The PDK used here is IHP SG13G2 with a modified .lib file: the timing, capacitance and power values were changed, while the .lef, .gds and wire RC files are unchanged. All results below are for the modified .lib, and differ from what the original PDK gives.

<file path="config.mk">
export PLATFORM = ihp-sg13g2
export DESIGN_NAME = core_div
export DESIGN_NICKNAME = d
export VERILOG_FILES = /design/src/rtl/core_div.sv
export SDC_FILE = /design/constraint.sdc
export NUM_CORES = 1
export LEC_CHECK = 0
export ABC_AREA = 1
export BUFFER_PORTS_ARGS = -buffer_cell sg13g2_buf_4
export CAP_MARGIN = 10
export CORE_MARGIN = 20
export CORE_UTILIZATION = 25
export DETAILED_ROUTE_END_ITERATION = 10
export HOLD_SLACK_MARGIN = 0.1
export LIB_FILES = /design/modified/sg13g2_stdcell_typ_1p20V_25C.lib
export PLACE_DENSITY = 0.51
export RECOVER_POWER = 100
export REMOVE_ABC_BUFFERS = 1
export SLEW_MARGIN = 20
export SYNTH_ARGS = -nofsm -noshare
export SYNTH_HDL_FRONTEND = slang
export SYNTH_SLANG_ARGS = --single-unit
</file>
<file path="constraint.sdc">
create_clock -name clk -period 2.7 [get_ports clk]
set_input_delay 0.54 -clock clk [delete_from_list [all_inputs] [get_ports clk]]
set_output_delay 0.54 -clock clk [all_outputs]
set_load 0.02 [all_outputs]
</file>
<file path="src/rtl/core_div.sv">
// rtl/core_div.sv - 32-step restoring divider with register-file write-back
// Signed ops run on magnitudes; sign fix-up is applied on the final step.
module core_div (
   input  logic        clk,
   input  logic        rst,
   input  logic        start_in,
   input  logic [1:0]  op_in,
   input  logic [31:0] dividend_in,
   input  logic [31:0] divisor_in,
   input  logic [4:0]  write_addr_in,
   input  logic        cancel_in,
   output logic        busy_out,
   output logic        we_out,
   output logic [4:0]  write_addr_out,
   output logic [31:0] write_data_out
);

   typedef enum logic [1:0] {IDLE, CALC, DONE} state_t;

   state_t      state_q, state_d;
   logic [4:0]  count_q, count_d;
   logic        op_rem_q, op_rem_d;
   logic [4:0]  addr_q, addr_d;
   logic [31:0] rem_q, rem_d;
   logic [31:0] quo_q, quo_d;
   logic [31:0] div_q, div_d;
   logic        quo_neg_q, quo_neg_d;
   logic        rem_neg_q, rem_neg_d;
   logic        busy_q, busy_d;
   logic        we_q, we_d;
   logic [4:0]  waddr_q, waddr_d;
   logic [31:0] wdata_q, wdata_d;

   logic        in_signed, a_neg, b_neg;
   logic [31:0] a_mag, b_mag;
   logic [32:0] shifted;
   logic        borrow;
   logic [31:0] step_rem, step_quo;
   logic [31:0] q_res, r_res, result;

   assign in_signed = ~op_in[0];
   assign a_neg     = in_signed & dividend_in[31];
   assign b_neg     = in_signed & divisor_in[31];
   assign a_mag     = a_neg ? (~dividend_in + 32'd1) : dividend_in;
   assign b_mag     = b_neg ? (~divisor_in + 32'd1) : divisor_in;

   // Partial remainder stays below the divisor, so the difference always fits 32 bits.
   assign shifted   = {rem_q, quo_q[31]};
   assign borrow    = shifted < {1'b0, div_q};
   assign step_rem  = borrow ? shifted[31:0] : (shifted[31:0] - div_q);
   assign step_quo  = {quo_q[30:0], ~borrow};

   assign q_res     = quo_neg_q ? (~step_quo + 32'd1) : step_quo;
   assign r_res     = rem_neg_q ? (~step_rem + 32'd1) : step_rem;
   assign result    = op_rem_q ? r_res : q_res;

   always_comb begin
      state_d   = state_q;
      count_d   = count_q;
      op_rem_d  = op_rem_q;
      addr_d    = addr_q;
      rem_d     = rem_q;
      quo_d     = quo_q;
      div_d     = div_q;
      quo_neg_d = quo_neg_q;
      rem_neg_d = rem_neg_q;
      we_d      = 1'b0;
      waddr_d   = 5'd0;
      wdata_d   = 32'd0;
      case (state_q)
         IDLE: begin
            if (start_in && !cancel_in) begin
               op_rem_d  = op_in[1];
               addr_d    = write_addr_in;
               rem_d     = 32'd0;
               quo_d     = a_mag;
               div_d     = b_mag;
               quo_neg_d = a_neg ^ b_neg;
               rem_neg_d = a_neg;
               count_d   = 5'd0;
               if (divisor_in == 32'd0) begin
                  state_d = DONE;
                  we_d    = (write_addr_in != 5'd0);
                  if (we_d) begin
                     waddr_d = write_addr_in;
                     wdata_d = op_in[1] ? dividend_in : 32'hFFFF_FFFF;
                  end
               end else begin
                  state_d = CALC;
               end
            end
         end
         CALC: begin
            if (cancel_in) begin
               state_d = IDLE;
            end else begin
               rem_d   = step_rem;
               quo_d   = step_quo;
               count_d = count_q + 5'd1;
               if (count_q == 5'd31) begin
                  state_d = DONE;
                  we_d    = (addr_q != 5'd0);
                  if (we_d) begin
                     waddr_d = addr_q;
                     wdata_d = result;
                  end
               end
            end
         end
         DONE:    state_d = IDLE;
         default: state_d = IDLE;
      endcase
      busy_d = (state_d != IDLE);
   end

   always_ff @(posedge clk) begin
      if (rst) begin
         state_q   <= IDLE;
         count_q   <= 5'd0;
         op_rem_q  <= 1'b0;
         addr_q    <= 5'd0;
         rem_q     <= 32'd0;
         quo_q     <= 32'd0;
         div_q     <= 32'd0;
         quo_neg_q <= 1'b0;
         rem_neg_q <= 1'b0;
         busy_q    <= 1'b0;
         we_q      <= 1'b0;
         waddr_q   <= 5'd0;
         wdata_q   <= 32'd0;
      end else begin
         state_q   <= state_d;
         count_q   <= count_d;
         op_rem_q  <= op_rem_d;
         addr_q    <= addr_d;
         rem_q     <= rem_d;
         quo_q     <= quo_d;
         div_q     <= div_d;
         quo_neg_q <= quo_neg_d;
         rem_neg_q <= rem_neg_d;
         busy_q    <= busy_d;
         we_q      <= we_d;
         waddr_q   <= waddr_d;
         wdata_q   <= wdata_d;
      end
   end

   assign busy_out       = busy_q;
   assign we_out         = we_q;
   assign write_addr_out = waddr_q;
   assign write_data_out = wdata_q;

endmodule
</file>
<file path="ihp-sg13g2_excerpts/config.mk">
# From ihp-sg13g2/config.mk (excerpt)
# The design's config.mk overrides what is set with ?=.
export DONT_USE_CELLS += \
sg13g2_lgcp_1 \
sg13g2_sighold \
sg13g2_slgcp_1 \
sg13g2_dfrbp_2
export CORE_MARGIN ?= 17.5
export PLACE_DENSITY ?= 0.65
export MIN_ROUTING_LAYER    ?= Metal2
export MAX_ROUTING_LAYER    ?= Metal5
</file>
<file path="ihp-sg13g2_excerpts/tech.lef">
# From ihp-sg13g2/lef/sg13g2_tech.lef (excerpt)
LAYER Metal2
  TYPE ROUTING ;
  DIRECTION VERTICAL ;
  PITCH 0.48 ;
  WIDTH 0.20 ;
END Metal2
LAYER Metal3
  TYPE ROUTING ;
  DIRECTION HORIZONTAL ;
  PITCH 0.42 ;
  WIDTH 0.20 ;
END Metal3
LAYER Metal4
  TYPE ROUTING ;
  DIRECTION VERTICAL ;
  PITCH 0.48 ;
  WIDTH 0.20 ;
END Metal4
LAYER Metal5
  TYPE ROUTING ;
  DIRECTION HORIZONTAL ;
  PITCH 0.42 ;
  WIDTH 0.20 ;
END Metal5
# From ihp-sg13g2/lef/sg13g2_stdcell.lef (excerpt)
SITE CoreSite
  CLASS CORE ;
  SIZE 0.48 BY 3.78 ;
END CoreSite
</file>
<file path="ihp-sg13g2_excerpts/setRC.tcl">
# From ihp-sg13g2/setRC.tcl (excerpt)
# Resistance in kohm and capacitance in pF, per um of wire. Final timing uses extracted values instead.
set_layer_rc -layer Metal2 -resistance 2.53519E-03 -capacitance 1.69121E-04
set_layer_rc -layer Metal3 -resistance 1.54329E-03 -capacitance 1.82832E-04
set_layer_rc -layer Metal4 -resistance 6.31424E-04 -capacitance 1.66454E-04
set_layer_rc -layer Metal5 -resistance 6.84051E-04 -capacitance 8.57431E-05
set_wire_rc -signal -resistance 2.07259E-03 -capacitance 1.73072E-04
set_wire_rc -clock -resistance 2.48603E-03 -capacitance 1.44812E-04
</file>
<file path="ihp-sg13g2_excerpts/modified/cells.lib">
/* modified .lib: these are not the original PDK's values */
/* An excerpt, not the whole library; the values are the modified ones that the flow read. It holds,
   for a selection of cell families, the type with the most instances after synthesis of the first
   run. Some cells of the worst setup path after synthesis of the first run are included. Some of
   that path's arcs have their delay table, with only the index points near the path's slews and
   loads. Where several tables fit an arc's edges, the slowest sets its delay; tables that set no
   delay on this path are left out. Further tables are examples, with their first few index points
   only. Other cells, attributes and tables are omitted. */
/* /design/modified/sg13g2_stdcell_typ_1p20V_25C.lib (modified) */
library (sg13g2_stdcell_typ_1p20V_25C) {
  delay_model : table_lookup;
  capacitive_load_unit (1,pf);
  leakage_power_unit : "1pW";
  time_unit : "1ns";
  voltage_unit : "1V";
  input_threshold_pct_fall : 50;
  input_threshold_pct_rise : 50;
  nom_voltage : 1.2;
  output_threshold_pct_fall : 50;
  output_threshold_pct_rise : 50;
  slew_lower_threshold_pct_fall : 20;
  slew_lower_threshold_pct_rise : 20;
  slew_upper_threshold_pct_fall : 80;
  slew_upper_threshold_pct_rise : 80;
  power_lut_template (POWER_7x7ds1) {
    variable_1 : input_transition_time;
    variable_2 : total_output_net_capacitance;
  }
  lu_table_template (TIMING_DELAY_7x7ds1) {
    variable_1 : input_net_transition;
    variable_2 : total_output_net_capacitance;
  }
  power_lut_template (passive_POWER_7x1ds1) {
    variable_1 : input_transition_time;
  }
  cell (sg13g2_a21oi_1) {
    area : 9.072;
    cell_leakage_power : 239.257;
    pin (Y) {
      direction : "output";
      function : "!((A1*A2)+B1)";
      max_capacitance : 0.3;
      timing () {
        related_pin : "B1";
        timing_sense : negative_unate;
        timing_type : combinational;
        when : "(A1 * !A2)";
        cell_rise (TIMING_DELAY_7x7ds1) {
          index_1 ("0.0186, 0.0966, 0.174");
          index_2 ("0.001, 0.0234");
          values ( \
            "0.0230109, 0.0924986", \
            "0.0371666, 0.110822", \
            "0.0457927, 0.128296" \
          );
        }
      }
      internal_power () {
        related_pin : "B1";
        rise_power (POWER_7x7ds1) {
          index_1 ("0.0186, 0.0966");
          index_2 ("0.001, 0.0234, 0.039");
          values ( \
            "0.00390246, 0.00468108, 0.00460926", \
            "0.00379902, 0.00424802, 0.0043316" \
          );
        }
      }
    }
    pin (A1) {
      direction : "input";
      capacitance : 0.00449074;
    }
    pin (A2) {
      direction : "input";
      capacitance : 0.00454374;
    }
    pin (B1) {
      direction : "input";
      capacitance : 0.00428865;
    }
  }
  cell (sg13g2_and2_1) {
    area : 9.072;
    cell_leakage_power : 236.689;
    pin (X) {
      direction : "output";
      function : "(A*B)";
      max_capacitance : 0.3;
      timing () {
        related_pin : "A";
        timing_sense : positive_unate;
        timing_type : combinational;
        cell_rise (TIMING_DELAY_7x7ds1) {
          index_1 ("0.0186, 0.0966");
          index_2 ("0.001, 0.0234");
          values ( \
            "0.0662975, 0.135082", \
            "0.0984872, 0.168245" \
          );
        }
      }
    }
    pin (A) {
      direction : "input";
      capacitance : 0.00254256;
    }
    pin (B) {
      direction : "input";
      capacitance : 0.00253612;
    }
  }
  cell (sg13g2_buf_1) {
    area : 7.2576;
    cell_leakage_power : 207.396;
    pin (X) {
      direction : "output";
      function : "A";
      max_capacitance : 0.3;
      timing () {
        related_pin : "A";
        timing_sense : positive_unate;
        timing_type : combinational;
        cell_rise (TIMING_DELAY_7x7ds1) {
          index_1 ("0.0186, 0.0966");
          index_2 ("0.001, 0.0234");
          values ( \
            "0.0402577, 0.0934052", \
            "0.0672092, 0.120875" \
          );
        }
      }
    }
    pin (A) {
      direction : "input";
      capacitance : 0.00312348;
    }
  }
  cell (sg13g2_dfrbpq_1) {
    area : 48.9888;
    cell_leakage_power : 500.306;
    pin (Q) {
      direction : "output";
      function : "IQ";
      max_capacitance : 0.3;
      timing () {
        related_pin : "CLK";
        timing_sense : non_unate;
        timing_type : rising_edge;
        cell_rise (TIMING_DELAY_7x7ds1) {
          index_1 ("0.0186, 0.0966");
          index_2 ("0.001, 0.0234, 0.039");
          values ( \
            "0.132865, 0.188323, 0.225141", \
            "0.164801, 0.220747, 0.257664" \
          );
        }
      }
    }
    pin (CLK) {
      direction : "input";
      capacitance : 0.00376676;
      internal_power () {
        rise_power (passive_POWER_7x1ds1) {
          index_1 ("0.0186, 0.0966, 0.174");
          values ( \
            "0.0134771, 0.0130058, 0.013038" \
          );
        }
      }
    }
    pin (D) {
      direction : "input";
      capacitance : 0.00193068;
    }
    pin (RESET_B) {
      direction : "input";
      capacitance : 0.00691786;
    }
    ff (IQ,IQN) {
      clear : "RESET_B'";
      clocked_on : "CLK";
      next_state : "D";
    }
  }
  cell (sg13g2_inv_1) {
    area : 5.4432;
    cell_leakage_power : 98.915;
    pin (Y) {
      direction : "output";
      function : "!(A)";
      max_capacitance : 0.3;
    }
    pin (A) {
      direction : "input";
      capacitance : 0.00361299;
    }
  }
  cell (sg13g2_inv_2) {
    area : 7.2576;
    pin (Y) {
      direction : "output";
      function : "!(A)";
      max_capacitance : 0.6;
      timing () {
        related_pin : "A";
        timing_sense : negative_unate;
        timing_type : combinational;
        cell_rise (TIMING_DELAY_7x7ds1) {
          index_1 ("0.0186, 0.0966");
          index_2 ("0.001, 0.0468, 0.078");
          values ( \
            "0.0101926, 0.0480522, 0.0727029", \
            "0.0191882, 0.0722281, 0.0978673" \
          );
        }
      }
    }
    pin (A) {
      direction : "input";
      capacitance : 0.00715035;
    }
  }
  cell (sg13g2_nand2_1) {
    area : 7.2576;
    cell_leakage_power : 113.744;
    pin (Y) {
      direction : "output";
      function : "!(A*B)";
      max_capacitance : 0.3;
    }
    pin (A) {
      direction : "input";
      capacitance : 0.00305909;
    }
    pin (B) {
      direction : "input";
      capacitance : 0.00315681;
    }
  }
  cell (sg13g2_nand3_1) {
    area : 9.072;
    pin (Y) {
      direction : "output";
      function : "!(A*B*C)";
      max_capacitance : 0.3;
      timing () {
        related_pin : "A";
        timing_sense : negative_unate;
        timing_type : combinational;
        cell_fall (TIMING_DELAY_7x7ds1) {
          index_1 ("0.0186, 0.0966");
          index_2 ("0.001, 0.0234, 0.039");
          values ( \
            "0.0325079, 0.13338, 0.202246", \
            "0.0513712, 0.16064, 0.229899" \
          );
        }
      }
    }
    pin (A) {
      direction : "input";
      capacitance : 0.00305256;
    }
    pin (B) {
      direction : "input";
      capacitance : 0.00319006;
    }
    pin (C) {
      direction : "input";
      capacitance : 0.00315792;
    }
  }
  cell (sg13g2_nand3b_1) {
    area : 12.7008;
    pin (Y) {
      direction : "output";
      function : "!(!A_N*B*C)";
      max_capacitance : 0.3;
      timing () {
        related_pin : "C";
        timing_sense : negative_unate;
        timing_type : combinational;
        cell_fall (TIMING_DELAY_7x7ds1) {
          index_1 ("0.0186, 0.0966, 0.174");
          index_2 ("0.001, 0.0234");
          values ( \
            "0.0445737, 0.14527", \
            "0.0630641, 0.167944", \
            "0.0754282, 0.187241" \
          );
        }
      }
    }
    pin (A_N) {
      direction : "input";
      capacitance : 0.00235591;
    }
    pin (B) {
      direction : "input";
      capacitance : 0.00315148;
    }
    pin (C) {
      direction : "input";
      capacitance : 0.00316923;
    }
  }
  cell (sg13g2_nor2_1) {
    area : 7.2576;
    cell_leakage_power : 91.2159;
    pin (Y) {
      direction : "output";
      function : "!(A+B)";
      max_capacitance : 0.3;
    }
    pin (A) {
      direction : "input";
      capacitance : 0.00434817;
    }
    pin (B) {
      direction : "input";
      capacitance : 0.00417426;
    }
  }
  cell (sg13g2_nor2b_1) {
    area : 9.072;
    pin (Y) {
      direction : "output";
      function : "!(A+!B_N)";
      max_capacitance : 0.3;
      timing () {
        related_pin : "B_N";
        timing_sense : positive_unate;
        timing_type : combinational;
        cell_rise (TIMING_DELAY_7x7ds1) {
          index_1 ("0.0966, 0.174");
          index_2 ("0.001, 0.0234, 0.039");
          values ( \
            "0.0896146, 0.201437, 0.277998", \
            "0.107941, 0.219917, 0.296449" \
          );
        }
      }
    }
    pin (A) {
      direction : "input";
      capacitance : 0.00418058;
    }
    pin (B_N) {
      direction : "input";
      capacitance : 0.00324028;
    }
  }
  cell (sg13g2_o21ai_1) {
    area : 9.072;
    cell_leakage_power : 139.304;
    pin (Y) {
      direction : "output";
      function : "!((A1+A2)*B1)";
      max_capacitance : 0.3;
      timing () {
        related_pin : "A2";
        timing_sense : negative_unate;
        timing_type : combinational;
        cell_fall (TIMING_DELAY_7x7ds1) {
          index_1 ("0.0186, 0.0966");
          index_2 ("0.001, 0.0234, 0.039");
          values ( \
            "0.0365698, 0.124316, 0.18401", \
            "0.058186, 0.156929, 0.217394" \
          );
        }
      }
      internal_power () {
        related_pin : "B1";
        rise_power (POWER_7x7ds1) {
          index_1 ("0.0186, 0.0966, 0.174");
          index_2 ("0.001, 0.0234, 0.039");
          values ( \
            "0.00203685, 0.00265452, 0.00264535", \
            "0.00185239, 0.00237064, 0.00241751", \
            "0.00203072, 0.00219666, 0.00236066" \
          );
        }
      }
    }
    pin (A1) {
      direction : "input";
      capacitance : 0.00441673;
    }
    pin (A2) {
      direction : "input";
      capacitance : 0.00437619;
    }
    pin (B1) {
      direction : "input";
      capacitance : 0.00420462;
    }
  }
  cell (sg13g2_or2_1) {
    area : 9.072;
    cell_leakage_power : 212.556;
    pin (X) {
      direction : "output";
      function : "(A+B)";
      max_capacitance : 0.3;
      timing () {
        related_pin : "A";
        timing_sense : positive_unate;
        timing_type : combinational;
        cell_rise (TIMING_DELAY_7x7ds1) {
          index_1 ("0.0186, 0.0966, 0.174");
          index_2 ("0.001, 0.0234, 0.039");
          values ( \
            "0.0310017, 0.0672876, 0.0911757", \
            "0.0514417, 0.0880154, 0.111933", \
            "0.0646234, 0.101675, 0.12557" \
          );
        }
      }
    }
    pin (A) {
      direction : "input";
      capacitance : 0.00291312;
    }
    pin (B) {
      direction : "input";
      capacitance : 0.0027106;
    }
  }
  cell (sg13g2_tiehi) {
    area : 7.2576;
    cell_leakage_power : 117.294;
    pin (L_HI) {
      direction : "output";
      function : "1";
    }
  }
  cell (sg13g2_xnor2_1) {
    area : 14.5152;
    cell_leakage_power : 260.988;
    pin (Y) {
      direction : "output";
      function : "!(A^B)";
      max_capacitance : 0.3;
      timing () {
        related_pin : "A";
        timing_sense : non_unate;
        timing_type : combinational;
        cell_rise (TIMING_DELAY_7x7ds1) {
          index_1 ("0.0186, 0.0966");
          index_2 ("0.001, 0.0234, 0.039");
          values ( \
            "0.0375333, 0.128626, 0.190679", \
            "0.0565371, 0.150822, 0.213127" \
          );
        }
      }
    }
    pin (A) {
      direction : "input";
      capacitance : 0.0062964;
    }
    pin (B) {
      direction : "input";
      capacitance : 0.00569891;
    }
  }
}
</file>
(results with the modified .lib)
# Word-level counts from Yosys, hierarchy flattened
# Cells that the tools add are included.
# word_totals
inputBits	75
regBits	150
output_inout_bits	39
word_cells	83
# op_classes
n_eq_ne	4
n_reduce_logical	10
n_lt_le_gt_ge	1
bitwise_logic	9
n_addsub	6
mux	40
# ops
op	n
$mux W32	17
$pmux W32 S2	3
$add A32 B1 Y32 const B	4
$not A32 Y32	4
$mux W5	8
$lt A33 B32 Y1	1
$logic_not A32 Y1	1
$sub A32 B32 Y32	1
$pmux W5 S2	2
$reduce_bool A5 Y1	2
$mux W2	4
$add A5 B1 Y5 const B	1
$eq A5 B5 Y1 const B	1
$mux W1	4
$ne A2 B2 Y1 const B	2
$pmux W2 S2	1
$reduce_bool A2 Y1	2
$reduce_and A3 Y1	1
$and A1 B1 Y1	2
$eq A2 B1 Y1 const B	1
$logic_not A2 Y1	1
$not A1 Y1	2
$pmux W1 S2	1
$reduce_and A2 Y1	1
3 further kinds	3

# Longest topological paths before layout
# Gate-level depths: netlist of the first run.
# depth
depth_word	10
depth_mapped	48
ltp_nobuf	48

# Worst setup path after synthesis of the first run
# No wires, ideal clock.
# synth_timing
kind	in2reg
startpoint	in dividend_in[0]
endpoint	reg quo_q[31]
required_time_ps	2600
cell_stages	30
setup_slack_ps	-1
setup_ps	100
n_path_buf	0
arrival_time_ps	2602
cell_sequence	inv_1 > nand3b_1 > inv_1 > nand2b_1 > inv_2 > nand2b_1 > nor2_1 > nand2b_1 > inv_2 > nand2b_2 > nor3_1 > nand2b_2 > nor3_1 > nand2b_2 > nor3_1 > nand2b_2 > nor3_2 > nor2b_2 > nand3_1 > nor3_1 > nor2b_1 > nand2b_1 > inv_2 > nand2_1 > nor3_1 > o21ai_1 > nor2b_1 > a21oi_1 > o21ai_1 > a21oi_1
# synth_via
elab_chain_len	5
# synth_lines
element	line_no	source
from (decl)	8	input logic [31:0] dividend_in,
$not A32 Y32	44	assign a_mag = a_neg ? (~dividend_in + 32'd1) : dividend_in;
$add A32 B1 Y32	44	
$mux W32	44	
$mux W32	72	if (start_in && !cancel_in) begin
$pmux W32 S2	70	case (state_q)
to (signal assigned)	137	quo_q <= quo_d;
to (decl)	25	logic [31:0] quo_q, quo_d;
# Every way passes these cells. The select of a mux whose other input is x is not followed.
# A chain may end at the register's enable or synchronous reset.

# Cells and area after synthesis of the first run, for the excerpt's cell types
# synth_cells_by_type
lib_cell	n	area_um2
a21oi_1	284	2576.4
nand2_1	218	1582.2
inv_1	214	1164.8
o21ai_1	208	1887.0
dfrbpq_1	150	7348.3
nor2_1	110	798.3
nand3_1	63	571.5
buf_1	59	428.2
xnor2_1	42	609.6
inv_2	12	87.1
nor2b_1	11	99.8
nand3b_1	7	88.9
or2_1	6	54.4
and2_1	3	27.2
tiehi	1	7.3
types not in the excerpt (21)	260	3236.0
all cells	1648	20567.2

# Slew, load and delay along the worst setup path after synthesis of the first run
# No wires, ideal clock.
# synth_launch
kind	in2reg
input_arrival_ns	0.5400
# synth_arcs
lib_cell	pins	edge_in_out	in_slew_ns	fanout	output_load_pF	arc_delay_ns
inv_1	A to Y	fall to rise	0.0000	3	0.0122	0.0259
nand3b_1	C to Y	rise to fall	0.0306	1	0.0036	0.0590
inv_1	A to Y	fall to rise	0.0427	2	0.0076	0.0271
nand2b_1	B to Y	rise to fall	0.0246	1	0.0070	0.0484
inv_2	A to Y	fall to rise	0.0407	2	0.0076	0.0188
nand2b_1	B to Y	rise to fall	0.0154	3	0.0111	0.0589
nor2_1	B to Y	fall to rise	0.0571	2	0.0076	0.0745
nand2b_1	B to Y	rise to fall	0.0736	1	0.0070	0.0607
inv_2	A to Y	fall to rise	0.0440	2	0.0103	0.0218
nand2b_2	B to Y	rise to fall	0.0188	4	0.0156	0.0444
nor3_1	C to Y	fall to rise	0.0450	2	0.0103	0.1256
nand2b_2	B to Y	rise to fall	0.1431	4	0.0152	0.0724
[6 not listed]	n/a	n/a	n/a	n/a	n/a	n/a
nand3_1	A to Y	rise to fall	0.0726	4	0.0152	0.1134
nor3_1	C to Y	fall to rise	0.1119	2	0.0076	0.1226
nor2b_1	B_N to Y	rise to rise	0.1222	2	0.0076	0.1287
nand2b_1	B to Y	rise to fall	0.0695	1	0.0070	0.0597
inv_2	A to Y	fall to rise	0.0437	3	0.0118	0.0232
nand2_1	A to Y	rise to fall	0.0204	2	0.0076	0.0432
nor3_1	C to Y	fall to rise	0.0414	1	0.0046	0.0807
o21ai_1	A2 to Y	rise to fall	0.0850	1	0.0032	0.0645
nor2b_1	B_N to Y	fall to fall	0.0354	1	0.0042	0.0628
a21oi_1	B1 to Y	fall to rise	0.0236	1	0.0046	0.0352
o21ai_1	A2 to Y	rise to fall	0.0342	1	0.0042	0.0537
a21oi_1	B1 to Y	fall to rise	0.0439	1	0.0019	0.0305
# synth_capture
arrival_time_ns	2.6017
required_time_ns	2.6004
setup_slack_ns	-0.0013

(results with the modified .lib)
==> results of run 1 <==
[power by group through the flow]
stage / registers [mW] / logic [mW] / clock network [mW]
2_1_floorplan: 3.87 / 0.692 / 0
3_3_place_gp: 3.88 / 1.12 / 0
3_5_place_dp: 3.88 / 1.13 / 0
4_1_cts: 3.86 / 1.15 / 5.76
5_1_grt: 3.87 / 1.34 / 5.87
6_report: 3.86 / 1.24 / 5.72
[cells by family (layout without fill, tap and decap cells)]
| group | after synthesis | count (layout) | synth area share, % |
|---|---|---|---|
| AO/OA/AOI/OAI | 570 | 570 | 26.4 |
| AND/OR/NAND/NOR | 543 | 543 | 22.1 |
| buffers and inverters | 313 | 672 | 10.8 |
| XOR/XNOR | 71 | 71 | 5.01 |
| flip-flops | 150 | 150 | 35.7 |
| other | 1 | 150 | 0.0353 |
[synthesized netlist by cell type, drive strengths merged]
| master | instances | area (um^2) |
|---|---|---|
| nand3 | 63 | 572 |
| nand4 | 9 | 98.0 |
| nor2b | 13 | 125 |
| nand3b | 7 | 88.9 |
| nand2b | 61 | 591 |
| nor4 | 3 | 32.7 |
| a21o | 45 | 572 |
| o21ai | 208 | 1890 |
| dfrbpq | 150 | 7350 |
| a221oi | 1 | 14.5 |
| xor2 | 29 | 421 |
| or4 | 2 | 29.0 |
| inv | 229 | 1310 |
| a21oi | 293 | 2710 |
| buf | 84 | 904 |
| and2 | 3 | 27.2 |
| nand2 | 245 | 1880 |
| nor2 | 117 | 875 |
| tiehi | 1 | 7.26 |
| xnor2 | 42 | 610 |
| a22oi | 23 | 250 |
| nor3 | 14 | 171 |
| or2 | 6 | 54.4 |
[cell type report]
type / count / area, um^2
repair buffers: 384 / 4130
multi-input cells: 1184 / 11100
clock inverters: 10 / 54.4
flip-flops and latches: 150 / 7350
clock buffers: 49 / 2220
inverters: 229 / 1320
tie cells: 150 / 1090
fillers: 5456 / 54000
[final timing paths]
check           startpoint                 end  slack, ps  cells past startpoint
max          divisor_in[0]          count_q[3]        -40                     38
min             count_q[2]          count_q[2]        240                      2
min reg2reg     count_q[2]          count_q[2]        240                      2
max reg2reg       div_q[1]  write_data_out[30]        150                     44
[layer usage]
layer	track usage [%]	routed length, um	up-vias
Metal5	0	31	-
Metal4	0.0756	1330	6
Metal3	10.8	24200	221
Metal2	14.5	26000	5298
Metal1	-	-	6409
[flip-flops by register name (all words and copies together) (netlist names), 2 cells and up]
name	flops
count_q	5
rem_q	32
div_q	32
quo_q	32
write_data_out	32
addr_q	5
state_q	2
write_addr_out	5
[metrics by stage]
| step | worst slack [ps] | instance area [um^2] | setup TNS (ps) |
|---|---|---|---|
| finish | -42.0 | 27300 | -400 |
| detailed placement | -411 | 24300 | -23550 |
| global route | -265 | 27300 | -18940 |
| CTS | 2.83 | 26700 | 0 |
| floorplan | -572 | 20700 | -53880 |
| global placement | -226 | 24300 | -16320 |
[timing repair]
action,CTS,global route
endpoints found under the setup margin,18,102
setup buffers,4,42
pin swaps,3,52
gates resized for setup,6,79
hold buffers,0,0
[worst register-to-register path, delay by kind of cell (launching register included)]
kind / cells / stage delay (ps)
flops: 1 / 190
compound gates: 10 / 520
simple gates: 31 / 1610
buf+inv: 3 / 160
==> summary.txt, run 1 <==
Die
  – Die boundary width: between 300 and 400 um
  – Count of boundary I/O pins: 114
  – Die Ht: approximately 330 um
  – Inserted tap cell count: 0
  – Die ar.: about 110000 um^2
  – Std-Cell Core Area: 81200 um^2
  – Initial Utilization: 25.3%
  – Row count: 75

Layout
  – Post-Layout Cell Count: 2156
  – Commonest non-fill, non-tap cells in the layout: a21oi_1 (281), buf_1 (250), inv_1 (219), o21ai_1 (208), nand2_1 (205)
  – Final net count: roughly 2200
  – Commonest non-fill, non-tap cell in the layout: a21oi_1
  – Area growth from synthesis to final layout: 32.5%
  – Diode count: 0
  – Ratio of cells with drive above 1 in the final layout: 13.1%
  – Utilization of the core after routing: 33.6%

STA
  – Setup ws final: -42.0 ps
  – Slew @ Worst Pin: around 500 ps
  – Total count of hold-check failures in the final report: 0
  – Final-report setup violation count: 26
  – Number of max-fanout violations in the final report: 1
  – Tmin final: 2740 ps
  – Slew headroom: 80.5%
  – Setup repair after global routing missed its margin: yes
  – Upper clock frequency limit: 365 MHz
  – Clock Skews: 25.4 ps
  – Max Transition Viols Final: 0
  – Final Cycle Share: 102%
  – Final hold slack: roughly 240 ps

Power and ir drop
  – Total power consumption of the routed design: 10.8 mW
  – Part of the total power dissipated in combinational logic: 11.4%
  – Leakage: 6940 nW
  – Seq pwr share: 35.7%
  – Worst ir drop on vdd: ~12 mV
  – Power per Cell Area: 397 nW/um^2
  – Clock power frac: 52.9%
  – Switching component of the power: 1.89 mW
  – Net switching fraction of the power: 17.5%
  – Internal power: a little under 9 mW

Placement
  – Number of port buffers: between 100 and 150
  – Final estimated routing congestion in global placement: 0.481
  – Half-perimeter wire length of the detailed placement result: roughly 42 mm
  – Number of instances in the placed design: 2053

Route
  – Average wire per cell in the routed design: 23.9 um
  – First-pass iteration count of the detailed router: 4
  – WL final: 51.5 mm
  – Vias: about 12000
  – Antenna-violating nets left: 0
  – Vias/cell: 5.54
  – Violation count after the first detailed-route iteration: 458
  – DRC violation count after routing: 0

Critical path
  – CP dominant cell by count: nand3_1
  – Arr. time, crit path: 2910 ps
  – Kind of launch point of the worst setup path: input pin
  – Type of the worst setup path: in -> reg
  – Cell with the largest stage delay on the worst path: nand3_1
  – Buffers plus inverters on the worst setup path: 13
  – Worst-path fanout max: 8
  – Maximum single-stage delay on the critical path: 110 ps
  – Type of element capturing the critical path: flop
  – CP Data Required Time: roughly 2900 ps
  – Cell family with most CP delay: simple AND/OR/NAND/NOR gates

Clocking
  – Number of sinks on the clock net: 150
  – Clock tree from TritonCTS: done
  – TritonCTS buffer count: 49
  – Total number of H-tree levels: 5
  – Insertion delay of the later-clocked pin in the worst-skew pair: 280 ps
  – CTS Root Buffer Type: buf_16
  – Number of buffers between clock root and the deepest sink: 3
  – Worst-path clk slew: 20 ps

Flow run
  – Max-cap viol count: 0

Synth
  – #FFs+latches synth: 150
  – Mean post-synth cell area: 12.5 um^2
  – Netlist Area Pre-Place: 20600 um^2
  – Yosys warning total: 1
  – Number of distinct library cells after synthesis: 36
  – Synth Instances: 1648
  – Sequential-to-total area share from yosys stat: around 36%

Global routing
  – Overall global routing resource usage: 6.26%
  – Initial antenna violation count: 0
  – Vias in the first global route: 12100
  – Maximum number of pins on one net before global-route repair: 17
  – Global-route wire length before repair: 78.3 mm
  – Remaining global-route overflow: 0

Status
  – Status: complete, but fails checks
  – Violated checks: fanout limit, setup timing

Worst hold path
  – Worst Hold Class: reg -> reg
(Power assumes the default switching activity.)
==> run 2: changes to the inputs <==
--- a/config.mk
+++ b/config.mk
@@ -8,6 +8,7 @@
 export ABC_AREA = 1
 export BUFFER_PORTS_ARGS = -buffer_cell sg13g2_buf_4
 export CAP_MARGIN = 10
+export CORE_ASPECT_RATIO = 0.8
 export CORE_MARGIN = 20
 export CORE_UTILIZATION = 25
 export DETAILED_ROUTE_END_ITERATION = 10
@@ -20,3 +21,4 @@
 export SYNTH_ARGS = -nofsm -noshare
 export SYNTH_HDL_FRONTEND = slang
 export SYNTH_SLANG_ARGS = --single-unit
+export TNS_END_PERCENT = 30
(results with the modified .lib)
==> summary.txt, run 2 (synthesis results as in run 1) <==
STA
  – Total negative slack for setup checks: 0 ps
  – Setup ws final: about 12 ps
  – Setup repair after global routing missed its margin: yes
  – Upper clock frequency limit: 372 MHz
  – Final hold slack: 243 ps
  – Final-report setup violation count: 0
  – Slew @ Worst Pin: 437 ps
  – Number of max-fanout violations in the final report: 1
  – Final Cycle Share: 99.6%
  – Max Transition Viols Final: 0
  – Clock Skews: ~11 ps
  – Slew headroom: 82.6%
  – Tmin final: 2690 ps
  – Total count of hold-check failures in the final report: 0

Route
  – Vias: 11900
  – Metal2 WL: 27.0 mm
  – Wire length on Metal4: 1.20 mm
  – DR WL Metal3: 24.7 mm
  – DRC violation count after routing: 0
  – WL final: 52.9 mm
  – Top routing layer used: Metal5
  – Average wire per cell in the routed design: 24.3 um
  – Vias/cell: 5.45
  – Antenna-violating nets left: 0
  – First-pass iteration count of the detailed router: 5
  – Violation count after the first detailed-route iteration: 526

Clocking
  – Number of sinks on the clock net: 150
  – Worst-path clk slew: 20 ps
  – Clock tree from TritonCTS: done
  – Number of buffers between clock root and the deepest sink: 3
  – CTS Root Buffer Type: buf_16
  – Insertion delay of the later-clocked pin in the worst-skew pair: around 270 ps
  – TritonCTS buffer count: 49
  – Total number of H-tree levels: 5

Layout
  – Commonest non-fill, non-tap cells in the layout: buf_1 (289), a21oi_1 (268), inv_1 (217), o21ai_1 (208), nand2_1 (184)
  – Final net count: 2241
  – Ratio of cells with drive above 1 in the final layout: 14.0%
  – Area growth from synthesis to final layout: 33.6%
  – Final Cell Area: between 20000 and 30000 um^2
  – Diode count: 0
  – Commonest non-fill, non-tap cell in the layout: buf_1

Global routing
  – Vias in the first global route: roughly 12000
  – Initial antenna violation count: 1
  – Global-route wire length before repair: 79.3 mm
  – Overall global routing resource usage: under 10%
  – Maximum number of pins on one net before global-route repair: 17
  – Remaining global-route overflow: 0

Placement
  – Number of port buffers: between 100 and 150
  – Dpl ws: -310 ps
  – Area after DPL: between 20000 and 25000 um^2
  – Half-perimeter wire length of the detailed placement result: 42.4 mm
  – Final estimated routing congestion in global placement: 0.511

Die
  – Die ar.: 107000 um^2
  – Inserted tap cell count: 0
  – Count of boundary I/O pins: 114
  – Row count: 67
  – Die Ht: 297 um
  – Std-Cell Core Area: 81100 um^2
  – Die boundary width: around 360 um
  – Initial Utilization: ~25%

Critical path
  – Type of the worst setup path: reg -> reg
  – Worst-path fanout max: 4
  – Arr. time, crit path: 2840 ps
  – Cell family with most CP delay: buffers and inverters
  – Kind of launch point of the worst setup path: flop
  – Type of element capturing the critical path: flop
  – Cell with the largest stage delay on the worst path: dfrbpq_2
  – CP Data Required Time: ~2900 ps
  – CP dominant cell by count: buf_1
  – Buffers plus inverters on the worst setup path: 19
  – Maximum single-stage delay on the critical path: 180 ps

Power and ir drop
  – Leakage: 6870 nW
  – Power per Cell Area: roughly 400 nW/um^2
  – Worst ir drop on vdd: between 6 and 7 mV

Status
  – Violated checks: fanout limit
  – Status: complete, but fails checks

Worst hold path
  – Worst Hold Class: reg -> reg

Flow run
  – Max-cap viol count: 0
run 2: cell count changes in the layout (fill, tap and decap cells not counted), moves of 5 or more:
| cell | delta |
|---|---|
| nand2_2 | +21 |
| a21oi_1 | -13 |
| buf_1 | +39 |
| buf_8 | -10 |
| dfrbpq_2 | +5 |
| buf_2 | -14 |
| a21oi_2 | +13 |
| nand2_1 | -21 |
| dfrbpq_1 | -5 |
run 2: worst reg2reg max path, delay by kind of cell, from the launching register on:
family	cells	stage delay [ps]
AND/OR/NAND/NOR	15	830
AO/OA/AOI/OAI	8	450
flip-flops	1	180
XOR/XNOR	1	40
buffers and inverters	19	1080
run 2: where the power goes:
group          internal, mW  switching, mW
logic                 0.670          0.653
clock network          4.50           1.25
registers              3.81         0.0554
total                  8.98           1.96
run 2: through the flow:
step / utilization, % / std cells / total power, mW
floorplan: - / 1713 / 4.56
global placement: 30.0 / 2051 / 5.02
detailed placement: 30.0 / 2051 / 5.03
CTS: 32.8 / 2110 / 10.8
global route: 33.9 / 2174 / 11.2
finish: 33.9 / 2174 / 10.9
run 2: per-layer routing:
| layer | GRT usage (%) | vias up |
|---|---|---|
| Metal5 | 0 | - |
| Metal4 | 0.0355 | 4 |
| Metal3 | 11.2 | 199 |
| Metal2 | 14.2 | 5212 |
| Metal1 | - | 6436 |
run 2: cell type report:
| cell class | instances | area [um^2] |
|---|---|---|
| flip-flops and latches | 150 | 7360 |
| inverters | 229 | 1330 |
| multi-input cells | 1184 | 11200 |
| tie cells | 150 | 1090 |
| fillers | 5461 | 53600 |
| clock inverters | 10 | 54.4 |
| clock buffers | 49 | 2220 |
| repair buffers | 402 | 4190 |
run 2: path summary, 6_finish.rpt:
path                              to  depth (start not counted)  slack (ps)       start
setup reg to reg  write_data_out[31]                         43          10   quo_q[31]
setup / recovery  write_data_out[31]                         43          10   quo_q[31]
hold / removal            count_q[2]                          2         240  count_q[2]
hold reg to reg           count_q[2]                          2         240  count_q[2]
run 2: what timing repair did:
item / CTS / global route
resized for setup: 3 / 102
endpoints found under the setup margin: 4 / 102
setup buffers: 0 / 65
hold buffers: 0 / 0
pin swaps: 0 / 31
